**config.mk**
```make
export PLATFORM = asap7
export DESIGN_NAME = rv32i_fetch_unit
export DESIGN_NICKNAME = d
export VERILOG_FILES = /design/src/rtl/rv32i_pkg.sv /design/src/rtl/rv32i_fetch_unit.sv
export SDC_FILE = /design/constraint.sdc
export NUM_CORES = 1
export LEC_CHECK = 0
export BUFFER_PORTS_ARGS = -buffer_cell BUFx2_ASAP7_75t_R
export CAP_MARGIN = 20
export CELL_PAD_IN_SITES_DETAIL_PLACEMENT = 0
export CELL_PAD_IN_SITES_GLOBAL_PLACEMENT = 1
export CORE_MARGIN = 0.5
export CORE_UTILIZATION = 47
export CORNER = WC
export DETAILED_ROUTE_END_ITERATION = 6
export PLACE_DENSITY = 0.87
export SYNTH_ARGS = -nofsm -noshare
export SYNTH_HDL_FRONTEND = slang
export SYNTH_SLANG_ARGS = --single-unit
```
**constraint.sdc**
```tcl
# times in ps, capacitances in fF
create_clock -name clk -period 910 [get_ports clk]
set_input_delay 136.5 -clock clk [delete_from_list [all_inputs] [get_ports clk]]
set_output_delay 136.5 -clock clk [all_outputs]
set_load 10 [all_outputs]
```
**src/rtl/rv32i_pkg.sv**
```systemverilog
// Shared RV32I pipeline definitions: datapath width, bubble instruction and fetch states.
package rv32i_pkg;

    localparam int unsigned XLEN = 32;

    // ADDI x0,x0,0 -- the canonical bubble, also recognised by decode
    localparam logic [XLEN-1:0] NOP_IW = 32'h0000_0013;

    typedef enum logic [2:0] {
        ST_FILL   = 3'd0,
        ST_RUN    = 3'd1,
        ST_SQUASH = 3'd2,
        ST_STALL  = 3'd3,
        ST_HALT   = 3'd4
    } fetch_state_e;

endpackage

```
**src/rtl/rv32i_fetch_unit.sv**
```systemverilog
// RV32I instruction fetch stage: synchronous-read imem, redirect squash, decode stall with
// a one-entry skid buffer, and a terminal halt state.
module rv32i_fetch_unit
    import rv32i_pkg::XLEN, rv32i_pkg::fetch_state_e, rv32i_pkg::ST_FILL, rv32i_pkg::ST_RUN,
           rv32i_pkg::ST_SQUASH, rv32i_pkg::ST_STALL, rv32i_pkg::ST_HALT;
#(
    parameter logic [XLEN-1:0] RESET_PC = 32'h0000_0000,
    parameter logic [XLEN-1:0] NOP_IW   = rv32i_pkg::NOP_IW
) (
    input  logic            clk,
    input  logic            reset,
    input  logic            jump_en_in,
    input  logic [XLEN-1:0] jump_addr_in,
    input  logic            pc_halt_in,
    input  logic            halt_in,
    output logic [XLEN-1:0] imem_addr_out,
    input  logic [XLEN-1:0] imem_rdata_in,
    output logic [XLEN-1:0] iw_out,
    output logic [XLEN-1:0] pc_out,
    output logic            jump_en_out
);

    fetch_state_e    state_q, state_d;
    logic [XLEN-1:0] pc_f_q, pc_f_d;
    logic [XLEN-1:0] pc_d_q, pc_d_d;
    logic [XLEN-1:0] pc_out_q, pc_out_d;
    logic [XLEN-1:0] iw_q, iw_d;
    logic            jump_en_q, jump_en_d;
    logic [XLEN-1:0] skid_iw_q, skid_iw_d;
    logic            skid_valid_q, skid_valid_d;

    logic [XLEN-1:0] pc_f_inc;
    logic [XLEN-1:0] jump_tgt;

    // Wraps modulo 2^32; targets are forced word aligned.
    assign pc_f_inc = pc_f_q + XLEN'(4);
    assign jump_tgt = jump_addr_in & ~XLEN'(3);

    always_ff @(posedge clk) begin
        if (reset) begin
            state_q      <= ST_FILL;
            pc_f_q       <= RESET_PC;
            pc_d_q       <= RESET_PC;
            pc_out_q     <= RESET_PC;
            iw_q         <= NOP_IW;
            jump_en_q    <= 1'b0;
            skid_iw_q    <= NOP_IW;
            skid_valid_q <= 1'b0;
        end else begin
            state_q      <= state_d;
            pc_f_q       <= pc_f_d;
            pc_d_q       <= pc_d_d;
            pc_out_q     <= pc_out_d;
            iw_q         <= iw_d;
            jump_en_q    <= jump_en_d;
            skid_iw_q    <= skid_iw_d;
            skid_valid_q <= skid_valid_d;
        end
    end

    // Next-state logic; priority within a cycle is halt, then redirect, then stall.
    always_comb begin
        state_d      = state_q;
        pc_f_d       = pc_f_q;
        pc_d_d       = pc_d_q;
        pc_out_d     = pc_out_q;
        iw_d         = iw_q;
        jump_en_d    = 1'b0;
        skid_iw_d    = skid_iw_q;
        skid_valid_d = skid_valid_q;

        unique case (state_q)
            ST_FILL: begin
                iw_d    = NOP_IW;
                pc_d_d  = pc_f_q;
                pc_f_d  = pc_f_inc;
                state_d = ST_RUN;
            end

            ST_RUN: begin
                if (halt_in) begin
                    iw_d         = NOP_IW;
                    skid_valid_d = 1'b0;
                    state_d      = ST_HALT;
                end else if (jump_en_in) begin
                    pc_f_d       = jump_tgt;
                    iw_d         = NOP_IW;
                    skid_valid_d = 1'b0;
                    jump_en_d    = 1'b1;
                    state_d      = ST_SQUASH;
                end else if (pc_halt_in) begin
                    // pc_f is held, so the memory keeps returning the next word during the stall
                    skid_iw_d    = imem_rdata_in;
                    skid_valid_d = 1'b1;
                    state_d      = ST_STALL;
                end else begin
                    iw_d     = imem_rdata_in;
                    pc_out_d = pc_d_q;
                    pc_d_d   = pc_f_q;
                    pc_f_d   = pc_f_inc;
                end
            end

            ST_STALL: begin
                if (halt_in) begin
                    iw_d         = NOP_IW;
                    skid_valid_d = 1'b0;
                    state_d      = ST_HALT;
                end else if (jump_en_in) begin
                    pc_f_d       = jump_tgt;
                    iw_d         = NOP_IW;
                    skid_valid_d = 1'b0;
                    jump_en_d    = 1'b1;
                    state_d      = ST_SQUASH;
                end else if (!pc_halt_in) begin
                    iw_d         = skid_valid_q ? skid_iw_q : imem_rdata_in;
                    pc_out_d     = pc_d_q;
                    skid_valid_d = 1'b0;
                    pc_d_d       = pc_f_q;
                    pc_f_d       = pc_f_inc;
                    state_d      = ST_RUN;
                end
            end

            ST_SQUASH: begin
                if (halt_in) begin
                    iw_d    = NOP_IW;
                    state_d = ST_HALT;
                end else begin
                    // Word on imem_rdata_in is from the old path; the target read starts now.
                    iw_d    = NOP_IW;
                    pc_d_d  = pc_f_q;
                    pc_f_d  = pc_f_inc;
                    state_d = ST_RUN;
                end
            end

            ST_HALT: begin
                iw_d = NOP_IW;
            end

            default: begin
                iw_d         = NOP_IW;
                skid_valid_d = 1'b0;
                state_d      = ST_FILL;
            end
        endcase
    end

    assign imem_addr_out = pc_f_q;
    assign iw_out        = iw_q;
    assign pc_out        = pc_out_q;
    assign jump_en_out   = jump_en_q;

endmodule

```
# --- After elaboration in Yosys (flattened, before gate mapping) ---
# Cells that the tools add are included.
totals:
  register_bits: 165
  inputBits: 69
  output_inout_bits: 97
  elab_cells: 73
classes:
  add_sub_neg: 1
  eq_ne: 12
  muxes: 34
  bitwise_logic: 6
  reduce_logical: 12
op_table:
  columns: ["cell", "count"]
  rows:
  - ["two-way mux 32 bit", 15]
  - ["case mux 32 bit (3 select lines)", 2]
  - ["case mux 32 bit (2 select lines)", 1]
  - ["adder 32 x 3 -> 32 bit (second input constant)", 1]
  - ["two-way mux 3 bit", 7]
  - ["case mux 3 bit (5 select lines)", 1]
  - ["inequality test 4 bit (second input constant)", 3]
  - ["AND reduction 4 bit", 3]
  - ["inequality test 2 bit (second input constant)", 4]
  - ["two-way mux 1 bit", 7]
  - ["== test 3 x 2 -> 1 bit (second input constant)", 2]
  - ["NOT 1 bit", 6]
  - ["AND reduction 3 bit", 2]
  - ["OR reduction 3 bit", 2]
  - ["AND reduction 5 bit", 1]
  - ["== test 3 x 1 -> 1 bit (second input constant)", 1]
  - ["== test 3 bit (second input constant)", 1]
  - ["logical NOT 3 bit", 1]
  - ["inequality test 3 bit (second input constant)", 1]
  - ["case mux 1 bit (3 select lines)", 1]
  - ["nonzero test 3 bit", 1]
  - ["AND reduction 2 bit", 1]
  - ["OR reduction 2 bit", 1]

# --- Longest topological paths before layout ---
# Gate-level depths: netlist of the first run.
logic_depth:
  word_depth: 5
  ltp_mapped: 8
  mapped_depth_nobuf: 5

# --- Worst setup path before layout of the first run ---
# OpenSTA, ideal clock, no wires.
synth_path:
  kind: "input -> register"
  from: "in halt_in"
  to: "reg pc_d_q[24]"
  setup_ps: 8.5
  arrival_time_ps: 474.8
  required_ps: 901.5
  slack_ps: 426.7
  path_stages: 8
  n_path_buf: 3
  path_cell_list: "BUFx2 > INVx1 > OA21x2 > OAI21x1 > BUFx2 > NAND2x1 > OA211x2 > BUFx2"
synth_via:
  elab_chain_cells: 2
  elab_cells_between_ends: 3
  classes_between: "eq/ne (2); reduce/logical (1)"
synth_lines:
  columns: ["item", "line", "rtl"]
  rows:
  - ["from (decl)", "rv32i_fetch_unit.sv:15", "input logic halt_in,"]
  - ["inequality test 2 bit (no source line)", null, null]
  - ["AND reduction 5 bit (no source line) (*)", null, null]
  - ["to (signal assigned)", "rv32i_fetch_unit.sv:52", "pc_d_q <= pc_d_d;"]
  - ["to (decl)", "rv32i_fetch_unit.sv:25", "logic [XLEN-1:0] pc_d_q, pc_d_d;"]
# Every way passes the cells marked *; elsewhere a longest branch is shown, timed or not.
# A chain may end at the register's enable or synchronous reset.

# --- Worst setup path in the final report of the first run ---
layout_path:
  from: "reg state_q[0]"
  to: "reg skid_iw_q[29]"
layout_via:
  elab_chain_cells: 2
layout_lines:
  columns: ["item", "line", "rtl"]
  rows:
  - ["from (decl)", "rv32i_fetch_unit.sv:23", "fetch_state_e state_q, state_d;"]
  - ["from (signal assigned)", "rv32i_fetch_unit.sv:50", "state_q <= state_d;"]
  - ["== test 3 x 1 -> 1 bit", "rv32i_fetch_unit.sv:72", "unique case (state_q)"]
  - ["AND reduction 4 bit (no source line)", null, null]
  - ["to (signal assigned)", "rv32i_fetch_unit.sv:56", "skid_iw_q <= skid_iw_d;"]
  - ["to (decl)", "rv32i_fetch_unit.sv:29", "logic [XLEN-1:0] skid_iw_q, skid_iw_d;"]
# No other way between the ends.

==> results of run 1 <==
## state kept, by name (all words and copies together), names as in the netlist
| name | cells |
|---|---|
| skid_valid_q | 1 |
| jump_en_out | 1 |
| imem_addr_out | 30 |
| iw_out | 32 |
| skid_iw_q | 32 |
| pc_out | 30 |
| state_q | 3 |
| pc_d_q | 30 |
## routing by layer
| layer | global-route usage, % | routed length (um) | up-vias |
|---|---|---|---|
| M7 | 0 | 0 | - |
| M6 | 0 | 0 | 0 |
| M5 | 2.47 | 76 | 0 |
| M4 | 2.52 | 241 | 124 |
| M3 | 18.2 | 1050 | 529 |
| M2 | 25.9 | 988 | 4464 |
| M1 | - | - | 3258 |
## placed cells by master, fill, tap and decap left out, types with 12 or more instances in the layout
cell	netlist	final
OR4x1_ASAP7_75t_R	27	27
OR3x1_ASAP7_75t_R	18	18
DFFHQNx1_ASAP7_75t_R	159	158
OA21x2_ASAP7_75t_R	23	23
AOI21x1_ASAP7_75t_R	18	18
OR2x2_ASAP7_75t_R	21	21
BUFx2_ASAP7_75t_R	199	168
OAI21x1_ASAP7_75t_R	12	12
NOR2x1_ASAP7_75t_R	12	12
INVx1_ASAP7_75t_R	136	135
OA211x2_ASAP7_75t_R	126	126
AO221x1_ASAP7_75t_R	29	29
AO21x1_ASAP7_75t_R	62	62
BUFx10_ASAP7_75t_R	0	16
NAND2x1_ASAP7_75t_R	84	84
## logic make-up (layout without fill, tap and decap cells)
logic type,after synthesis,count (layout),share of synthesized area [%]
other,1,4,0.0366
xor gates and xnor gates,1,1,0.134
and+or+nand+nor,204,204,16.0
buffers and inverters,338,340,17.4
AOI/OAI and AO/OA,288,288,27.7
DFF,159,159,38.8
## layout make-up
cell class	instances	area, um^2
tie cells	4	0.175
well taps	116	3.38
clock buffers	23	5.31
flip-flops and latches	159	46.4
fillers	1353	121
repair buffers	172	12.6
inverters	136	5.99
multi-input cells	493	52.4
clock inverters	9	1.52
## per-stage QoR
| step | instance area (um^2) | cells | setup WS (ps) | hold WS [ps] |
|---|---|---|---|---|
| 2_1_floorplan | 120 | 994 | 427 | 93.4 |
| 3_3_place_gp | 121 | 1080 | 261 | 96.7 |
| 3_5_place_dp | 121 | 1080 | 261 | 97.2 |
| 4_1_cts | 128 | 1112 | 276 | 49.1 |
| 5_1_grt | 128 | 1112 | 243 | 48.2 |
| 6_report | 128 | 1112 | 269 | 53.3 |
## power by group
group / internal (W) / switching (W) / total (W)
Sequential: 0.000179 / 0.00000920 / 0.000189
Combinational: 0.0000300 / 0.0000485 / 0.0000796
Clock: 0.000102 / 0.0000687 / 0.000171
Total: 0.000312 / 0.000126 / 0.000440
## worst max-delay path, cell delays in order (launching register included)
cell and delay [ps]:
DFFHQNx1_ASAP7_75t_R 124, INVx1_ASAP7_75t_R 63, AND4x1_ASAP7_75t_R 150, NAND2x1_ASAP7_75t_R 138
BUFx3_ASAP7_75t_R 87, OA211x2_ASAP7_75t_R 61
## how the worst max path moves through the flow
stage	start	to	depth (start not counted)
2_1_floorplan	halt_in	pc_d_q[24]$_SDFFE_PP0P_	8
3_3_place_gp	halt_in	skid_iw_q[8]$_SDFFE_PP0P_	6
4_1_cts	state_q[0]$_SDFFE_PP0P_	skid_iw_q[24]$_SDFFE_PP0P_	5
5_1_grt	state_q[0]$_SDFFE_PP0P_	skid_iw_q[2]$_SDFFE_PP0P_	5
6_report	state_q[0]$_SDFFE_PP0P_	skid_iw_q[29]$_SDFFE_PP0P_	5
3_5_place_dp	halt_in	skid_iw_q[12]$_SDFFE_PP0P_	6
==> out/results.ini, run 1 <==
[clock_tree]
clk_pin_slew_ps=26
ctsResizeCount=0
clockBufferDepth=2
cts_inserted_buffers=17
h-tree-depth=4
clkLatencyLatePin_ps=126
clock_tree.root_cell=BUFx4_ASAP7_75t_R
post_cts_hold_buffer_count=0
postCtsSetupRepairBufs=0
tritoncts_clock_tree=done
clock-sinks=159

[cells_and_area]
insertedDiodeCount=0
area_delta_synth_final_pct=6.86
post-route-util_pct=51.4
final_net_count=1052
layout-drive-gt1-share_pct=39.3

[grt]
wire_length_of_the_first_global_routing_pass_mm=3.69
gr-total-overflow=0
first_global_vias=7484
grt_max_degree=61
grt_use_total_pct=9.98

[worst_setup_path]
end_kind=flop
cp_data_arrival_time_ps=755
setup.reg_to_reg.worst_slack_ps=269
timing.reg2reg.worst_path_depth=5
worst_r2r_endpoint=skid_iw_q[29]$_SDFFE_PP0P_
startpoint_types=flop
cp.required_ps=1024
crit_type=flop to flop
regToRegStartpoint=state_q[0]$_SDFFE_PP0P_
path_max_fanout=20

[yosys]
synth_largest_type_area_fraction_pct=38.8
synth_seq_cells=159
synth_most_common_cell=BUFx2_ASAP7_75t_R
synth-main-ff-cell=DFFHQNx1_ASAP7_75t_R
total_standard_cell_area_after_synthesis_um2=120
syn-instance-count=991
yosysWarningCount=1
netlist_top_cells_count=BUFx2_ASAP7_75t_R, DFFHQNx1_ASAP7_75t_R, INVx1_ASAP7_75t_R
synth.yosys.seq_area_share_pct=38.8
postSynthAreaPerCell_um2=0.121
yosys.area.top_type=DFFHQNx1_ASAP7_75t_R
synthTopCellsByArea=DFFHQNx1_ASAP7_75t_R, OA211x2_ASAP7_75t_R, BUFx2_ASAP7_75t_R, NAND2x1_ASAP7_75t_R, INVx1_ASAP7_75t_R
synth_cell_types=35
asyncSetResetFlopFracSynth_pct=0

[min_path]
holdCritStartpoint=reset
timing.hold.worst_endpoint=skid_valid_q$_SDFFE_PP0P_
min_path_cells=2
type_of_the_tightest_min_delay_check=input pin to flop

[place]
place_congestion=0.566
numPortBuffers=159
dp_hpwl_mm=1.62

[power]
total_leakage_power_nw=1650
vdd_ir_drop_max_mv=1.58
power-per-cell-area_mw_per_mm2=3440
total_power_w=0.000440

[floorplanning]
ports_placed_on_the_boundary=166
design.die.area_um2=287
num_rows=58
die_width_um=17.0
start_util_pct=48.1
fp.dieH_um=17.0
core_footprint_um2=249

[sta]
timing.clock.skew_ps=9.89
final.min_clock_period_ps=641
fin_setup_tns_ps=0
max_freq_ghz=1.56
rsz0062_at_grt=no
period_share_pct=70.4
report.final.slew_viol_count=0
tightestPinTransition_ps=282
worst_rel_slew_slack_pct=12.0
hold_viol_final=0
finalSetupViolCount=0

[run]
timing.max_cap.violations=0

[route]
routed_via_density=7.53
drtAntennaViolNets=0
first_iter_violations=254
wl_mm=2.36
routedWlPerCell_um=2.12
via_count=8375
drtPass1Iterations=4
route.detailed.drc=0

[status]
outcome=completed

(Power assumes the default switching activity.)
==> inputs of run 2 (changes only) <==
- ABC_AREA: default -> 1
- CORE_UTILIZATION: 47 -> 44
- PLACE_DENSITY: 0.87 -> 0.82
- clock period: 910 -> 630 ps (I/O delays scaled with it)
==> run 2 against run 1 <==
Effect of this change: sequential share of layout area fell by 2.8 points; global-route usage fell by 0.17 points; non-clock buffer count up 29; largest cell class unchanged; critical path depth increased by 3.
==> out/results.ini, run 2 <==
[yosys]
asyncSetResetFlopFracSynth_pct=0  ; unchanged
syn-instance-count=980  ; -1.1%
synth_seq_cells=159  ; unchanged
synth-main-ff-cell=DFFHQNx1_ASAP7_75t_R
synth_comb_area_leader=compound AO/OA/AOI/OAI gates
synth.yosys.seq_area_share_pct=38.5  ; -0.27 points
synth_most_common_cell=DFFHQNx1_ASAP7_75t_R
netlist_top_cells_count=DFFHQNx1_ASAP7_75t_R, INVx1_ASAP7_75t_R, NAND2x1_ASAP7_75t_R
post_synth_and_or_nand_nor_area_fraction_pct=16.5  ; +0.54 points
synth_compound_area_share_pct=32.8  ; +5.1 points
postSynthAreaPerCell_um2=0.123  ; +1.8%
synth_xor_area_share_pct=0.533  ; +0.40 points
post_synth_fa_ha_maj_area_fraction_pct=0  ; unchanged
synthTopCellsByArea=DFFHQNx1_ASAP7_75t_R, AOI21x1_ASAP7_75t_R, OA21x2_ASAP7_75t_R, NAND2x1_ASAP7_75t_R, AO21x1_ASAP7_75t_R
synth_largest_type_area_fraction_pct=38.5  ; -0.27 points
yosysWarningCount=1  ; unchanged
total_standard_cell_area_after_synthesis_um2=120  ; +0.69%
yosys.area.top_type=DFFHQNx1_ASAP7_75t_R
synth_cell_types=29  ; -17%

[grt]
first_global_vias=7779  ; +3.9%
gr-total-overflow=0  ; unchanged
grt_use_total_pct=9.81  ; -0.17 points
grt_max_degree=66  ; +8.2%
wire_length_of_the_first_global_routing_pass_mm=3.83  ; +3.8%

[sta]
final.min_clock_period_ps=504  ; -136 ps
worst_rel_slew_slack_pct=24.4  ; +12 points
tightestPinTransition_ps=242  ; -39.6 ps
report.final.slew_viol_count=0  ; unchanged
fin_setup_tns_ps=0  ; unchanged
timing.clock.skew_ps=9.58  ; -0.309 ps
rsz0062_at_grt=no
finalSetupViolCount=0  ; unchanged
max_freq_ghz=1.98  ; +27%
hold_viol_final=0  ; unchanged
period_share_pct=80.1  ; +9.6 points

[cells_and_area]
insertedDiodeCount=0  ; unchanged
layout-drive-gt1-share_pct=35.3  ; -3.9 points
fillerInstances=1541  ; +14%
multi_input_area_um2=60.1  ; +15%
layout.cells.most_common=BUFx2_ASAP7_75t_R
sequential_cell_area_um2=46.4  ; about the same
area_delta_synth_final_pct=14.9
final_net_count=1180  ; +12%
most-common-layout-cells=BUFx2_ASAP7_75t_R, DFFHQNx1_ASAP7_75t_R, INVx1_ASAP7_75t_R, NAND2x1_ASAP7_75t_R, AOI21x1_ASAP7_75t_R

[clock_tree]
clk_pin_slew_ps=27  ; about the same
tritoncts_clock_tree=done
clkLatencyLatePin_ps=126  ; about the same
clockBufferDepth=2  ; unchanged
ctsResizeCount=0  ; unchanged
cts_inserted_buffers=17  ; unchanged
clock_tree.root_cell=BUFx4_ASAP7_75t_R
h-tree-depth=4  ; unchanged
clock-sinks=159  ; unchanged

[worst_setup_path]
cp.required_ps=729  ; -295 ps
setup.reg_to_reg.worst_slack_ps=126  ; -144 ps
timing.reg2reg.worst_path_depth=8  ; +3
path_max_fanout=21  ; +5.0%
critical_path_depth_in_cells=8  ; +3
cell_with_the_most_instances_on_the_worst_path=NAND2x2_ASAP7_75t_R
critPathBufInv=2  ; unchanged
regToRegStartpoint=state_q[0]$_SDFFE_PP0P_
cp_data_arrival_time_ps=603  ; -152 ps
crit_chain=INVx2, NAND2x2, NOR2x2, NAND2x2, NOR2x1, BUFx5, AOI22x1, AOI21x1
critical_path.endpoint=iw_out[7]$_SDFFE_PP0P_
crit_path_top_delay_cell=BUFx5_ASAP7_75t_R
worst_r2r_endpoint=iw_out[7]$_SDFFE_PP0P_
crit_type=flop to flop
end_kind=flop
startpoint_types=flop
worstSetupStartpoint=state_q[0]$_SDFFE_PP0P_
critical_path.max_stage_delay_ps=102  ; -48 ps
worst_path_dominant_cell_family=simple AND/OR/NAND/NOR gates

[power]
total_power_w=0.000659  ; +50%
total_leakage_power_nw=1760  ; +7.1%
comb_power_share_pct=22.3  ; +4.2 points
power_switching_w=0.000209  ; +65%
p_clk_share_pct=35.6  ; -3.3 points
sw_frac_of_total_pct=31.7  ; +2.9 points
power.internal_w=0.000449  ; +44%
vdd_ir_drop_max_mv=2.60  ; +64%
power-per-cell-area_mw_per_mm2=4760  ; +38%
power.sequential.fraction_pct=42.1  ; -0.9 points

[route]
first_iter_violations=132  ; -48%
drtPass1Iterations=3  ; -1
detailed_routing_wirelength_on_m2_mm=1.12  ; +13%
via_count=8446  ; +0.85%
routedWlPerCell_um=1.98  ; -6.6%
drtAntennaViolNets=0  ; unchanged
route.detailed.drc=0  ; unchanged
routed-wl-m4_um=179  ; -26%
wl_mm=2.47  ; +4.7%
wl_m3_mm=1.09  ; +3.6%
routed_via_density=6.78  ; -10%

[place]
dp_hpwl_mm=1.73  ; +6.7%
place_congestion=0.570  ; +0.57%
numPortBuffers=159  ; unchanged

[min_path]
type_of_the_tightest_min_delay_check=input pin to flop

[floorplanning]
fp.dieH_um=17.5  ; +3.5%
design.die.area_um2=308  ; +7.1%
num_rows=61  ; +5.2%
ports_placed_on_the_boundary=166  ; unchanged
die_width_um=17.5  ; +3.5%
core_footprint_um2=271  ; +9.1%
start_util_pct=44.4  ; -3.7 points

[status]
outcome=completed

[run]
timing.max_cap.violations=0  ; unchanged

==> run 2: cell count changes in the layout (fill, tap and decap cells not counted), moves of 14 or more <==
cell                 before  now
AOI22x1_ASAP7_75t_R       3   28
OA211x2_ASAP7_75t_R     126   31
AOI21x1_ASAP7_75t_R      18   93
NAND2x1_ASAP7_75t_R      84  100
AO21x1_ASAP7_75t_R       62   80
BUFx2_ASAP7_75t_R       168  191
NOR2x1_ASAP7_75t_R       12   63
AND2x2_ASAP7_75t_R        9   23
OAI21x1_ASAP7_75t_R      12   34
OR4x1_ASAP7_75t_R        27    0
OA21x2_ASAP7_75t_R       23   88
AO221x1_ASAP7_75t_R      29    3
OR2x2_ASAP7_75t_R        21    2
==> run 2: worst min path at each step <==
| stage | start | endpoint | cells after the start | slack, ps |
|---|---|---|---|---|
| after CTS | imem_rdata_in[9] | iw_out[9]$_SDFFE_PP0P_ | 3 | 0.04 |
| after detailed placement | skid_iw_q[4]$_SDFFE_PP1P_ | skid_iw_q[4]$_SDFFE_PP1P_ | 1 | 76 |
| after global placement | skid_iw_q[1]$_SDFFE_PP1P_ | skid_iw_q[1]$_SDFFE_PP1P_ | 1 | 75 |
| after global routing | imem_rdata_in[5] | iw_out[5]$_SDFFE_PP0P_ | 3 | 0.9 |
| after floorplan | skid_iw_q[0]$_SDFFE_PP1P_ | skid_iw_q[0]$_SDFFE_PP1P_ | 1 | 73 |
| final | imem_rdata_in[5] | iw_out[5]$_SDFFE_PP0P_ | 3 | 7 |
==> run 2: repair_timing <==
item	4_1_cts	5_1_grt
setup buffers	0	0
hold buffers	4	23
endpoints found under the hold margin	4	30
==> run 2: tightest hold or removal path: cells and delay by family <==
family          cells  cell delay, ps
compound gates      2              31
buf+inv             1              26
==> run 2: area by class of cell <==
class / instances / area share (%)
tie cells: 4 / 0.126
inverters: 146 / 4.73
well taps: 122 / 2.57
clock buffers: 21 / 3.30
flip-flops and latches: 159 / 33.5
multi-input cells: 582 / 43.4
clock inverters: 11 / 1.49
repair buffers: 201 / 10.9
==> run 2: power groups by stage <==
stage          sequential, W  clock (W)  combinational (W)
3_3_place_gp        0.000286          0           0.000144
2_1_floorplan       0.000284          0           0.000130
5_1_grt             0.000278   0.000245           0.000154
6_report            0.000277   0.000235           0.000147
3_5_place_dp        0.000286          0           0.000145
4_1_cts             0.000278   0.000237           0.000146
==> run 2: kinds of logic after synthesis <==
logic type      count (synthesis)
flops                         159
xor+xnor                        4
simple gates                  218
buf+inv                       238
other cells                     1
compound gates                360
==> run 2: layer usage <==
layer | part of all wire, % | vias up | GRT usage [%]
M7 | 0 | - | 0
M6 | 0 | 0 | 0
M5 | 3.2 | 0 | 2.90
M4 | 7.3 | 117 | 2.16
M3 | 44 | 399 | 17.6
M2 | 45 | 4506 | 25.7
M1 | - | 3424 | -
==> run 2: metrics by stage <==
stage / hold WS (ps) / worst slack [ps] / std cells / util (%) / cell area (um^2)
after floorplan: 72.8 / 190 / 983 / - / 121
after global placement: 74.6 / 137 / 1187 / 47.8 / 130
after detailed placement: 75.8 / 133 / 1187 / 47.8 / 130
after CTS: 0.0379 / 132 / 1223 / 50.4 / 137
after global routing: 0.887 / 108 / 1246 / 51.0 / 138
final: 7.20 / 126 / 1246 / 51.0 / 138
==> inputs of run 3 (changes only) <==
- clock period: 630 -> 470 ps (I/O delays scaled with it)
==> run 3 against run 2 <==
Effect of this change: non-clock buffer count is 60 higher; setup slack worse by 110 ps; critical path type unchanged; global-route usage is 0.18 points higher.
==> out/results.ini, run 3 (synthesis results as in run 2) <==
[cells_and_area]
multi_input_area_um2=60.1  ; unchanged
fillerInstances=1503  ; -2.5%
insertedDiodeCount=0  ; unchanged
sequential_cell_area_um2=46.4  ; unchanged
final_net_count=1240  ; +5.1%
final_area_um2=144  ; +4.0%
layout-drive-gt1-share_pct=38.6  ; +3.3 points
most-common-layout-cells=BUFx2_ASAP7_75t_R, DFFHQNx1_ASAP7_75t_R, INVx1_ASAP7_75t_R, NAND2x1_ASAP7_75t_R, AOI21x1_ASAP7_75t_R
layout.cells.most_common=BUFx2_ASAP7_75t_R
area_delta_synth_final_pct=19.4

[min_path]
min_path_cells=4  ; +1
holdCritStartpoint=jump_addr_in[16]
timing.hold.worst_endpoint=imem_addr_out[16]$_SDFFE_PP0P_
type_of_the_tightest_min_delay_check=input pin to flop

[place]
numPortBuffers=159  ; unchanged
dpl-instance-area_um2=131  ; +1.3%
dp_hpwl_mm=1.79  ; +3.3%
place_congestion=0.570  ; +0.12%

[sta]
max_freq_ghz=2.22  ; +12%
tightestPinTransition_ps=193  ; -48.8 ps
worst_rel_slew_slack_pct=39.6  ; +15 points
fin_setup_tns_ps=0  ; unchanged
hold_viol_final=0  ; unchanged
report.final.slew_viol_count=0  ; unchanged
finalSetupViolCount=0  ; unchanged
period_share_pct=96.0  ; +16 points
rsz0062_at_grt=no
final.min_clock_period_ps=451  ; -53.5 ps
timing.clock.skew_ps=10.3  ; +0.757 ps

[grt]
wire_length_of_the_first_global_routing_pass_mm=3.91  ; +2.2%
gr-total-overflow=0  ; unchanged
first_global_vias=8135  ; +4.6%
grt_max_degree=45  ; -32%
grt_use_total_pct=9.99  ; +0.18 points

[worst_setup_path]
cell_with_the_most_instances_on_the_worst_path=NAND2x2_ASAP7_75t_R
cp_data_arrival_time_ps=552  ; -51 ps
setup.reg_to_reg.worst_slack_ps=19  ; -107 ps
worst_r2r_endpoint=iw_out[5]$_SDFFE_PP0P_
startpoint_types=flop
timing.reg2reg.worst_path_depth=8  ; unchanged
critPathBufInv=2  ; unchanged
crit_chain=INVx2, NAND2x2, NOR2x2, NAND2x2, NOR2x1, BUFx5, AO21x1, AOI21x1
end_kind=flop
cp.required_ps=571  ; -158 ps
path_max_fanout=27  ; +29%
crit_path_top_delay_cell=DFFHQNx1_ASAP7_75t_R
crit_type=flop to flop
worst_path_dominant_cell_family=simple AND/OR/NAND/NOR gates
regToRegStartpoint=state_q[0]$_SDFFE_PP0P_
critical_path.max_stage_delay_ps=88  ; -14 ps

[floorplanning]
num_rows=61  ; unchanged
die_width_um=17.5  ; unchanged
design.die.area_um2=308  ; unchanged
fp.dieH_um=17.5  ; unchanged
start_util_pct=44.4  ; unchanged
core_footprint_um2=271  ; unchanged
ports_placed_on_the_boundary=166  ; unchanged

[route]
via_count=8796  ; +4.1%
first_iter_violations=118  ; -11%
routedWlPerCell_um=1.92  ; -3.1%
wl_mm=2.51  ; +1.5%
drtAntennaViolNets=0  ; unchanged
routed_via_density=6.74  ; -0.64%
route.detailed.drc=0  ; unchanged
drtPass1Iterations=4  ; +1

[status]
outcome=completed

[clock_tree]
clock-sinks=159  ; unchanged
clock_tree.root_cell=BUFx4_ASAP7_75t_R
h-tree-depth=4  ; unchanged
tritoncts_clock_tree=done
cts_inserted_buffers=17  ; unchanged
clockBufferDepth=2  ; unchanged
postCtsSetupRepairBufs=0  ; unchanged
clkLatencyLatePin_ps=129  ; +3 ps
clk_pin_slew_ps=29  ; +2 ps

[power]
power-per-cell-area_mw_per_mm2=6220  ; +31%
total_power_w=0.000895  ; +36%
vdd_ir_drop_max_mv=3.46  ; +33%
total_leakage_power_nw=1850  ; +5.1%

[run]
timing.max_cap.violations=0  ; unchanged

==> run 3: worst max-delay path by stage <==
stage | startpoint | to | slack, ps | cells past startpoint
finish | state_q[0]$_SDFFE_PP0P_ | iw_out[5]$_SDFFE_PP0P_ | 19 | 8
detailed placement | state_q[0]$_SDFFE_PP0P_ | iw_out[0]$_SDFFE_PP1P_ | 24 | 8
CTS | state_q[0]$_SDFFE_PP0P_ | iw_out[1]$_SDFFE_PP1P_ | 22 | 8
global route | state_q[0]$_SDFFE_PP0P_ | iw_out[5]$_SDFFE_PP0P_ | 3 | 8
floorplan | imem_addr_out[4]$_SDFFE_PP0P_ | imem_addr_out[13]$_SDFFE_PP0P_ | 30 | 7
global placement | state_q[0]$_SDFFE_PP0P_ | iw_out[4]$_SDFFE_PP1P_ | 26 | 8
==> run 3: through the flow <==
step,worst slack (ps),hold slack [ps],instances,util (%)
final,19.0,4.40,1306,53.0
after global placement,26.4,74.6,1202,48.5
after CTS,22.1,0.320,1275,52.2
after global routing,3.15,0.0528,1306,53.0
after floorplan,30.1,72.8,983,-
after detailed placement,23.9,76.1,1202,48.5
==> run 3: cell type report <==
type	count	area share, %
Inverter	146	4.55
Sequential cell	159	32.2
Tap cell	122	2.47
Clock buffer	20	3.25
Timing Repair Buffer	261	13.9
Multi-Input combinational cell	582	41.8
Clock inverter	12	1.71
Tie cell	4	0.122
==> run 3: where the power goes <==
part / internal [W] / switching [W] / total (W)
Clock: 0.000181 / 0.000137 / 0.000318
Sequential: 0.000353 / 0.0000176 / 0.000371
Combinational: 0.0000786 / 0.000125 / 0.000205
Total: 0.000613 / 0.000280 / 0.000895
==> run 3: layer usage <==
layer	global-route usage, %	routed length (um)
M7	0	0
M6	0	0
M5	2.32	71
M4	2.67	209
M3	18.3	1130
M2	25.9	1100
==> run 3: worst min-delay path, delay by kind of cell <==
kind | cells | cell delay [ps]
AO/OA/AOI/OAI | 2 | 33
buffers and inverters | 1 | 23
AND/OR/NAND/NOR | 1 | 30
==> run 3: what timing repair did <==
| item | 4_1_cts | 5_1_grt |
|---|---|---|
| gates resized for setup | 0 | 0 |
| hold endpoints to repair | 67 | 34 |
| hold buffers | 41 | 31 |
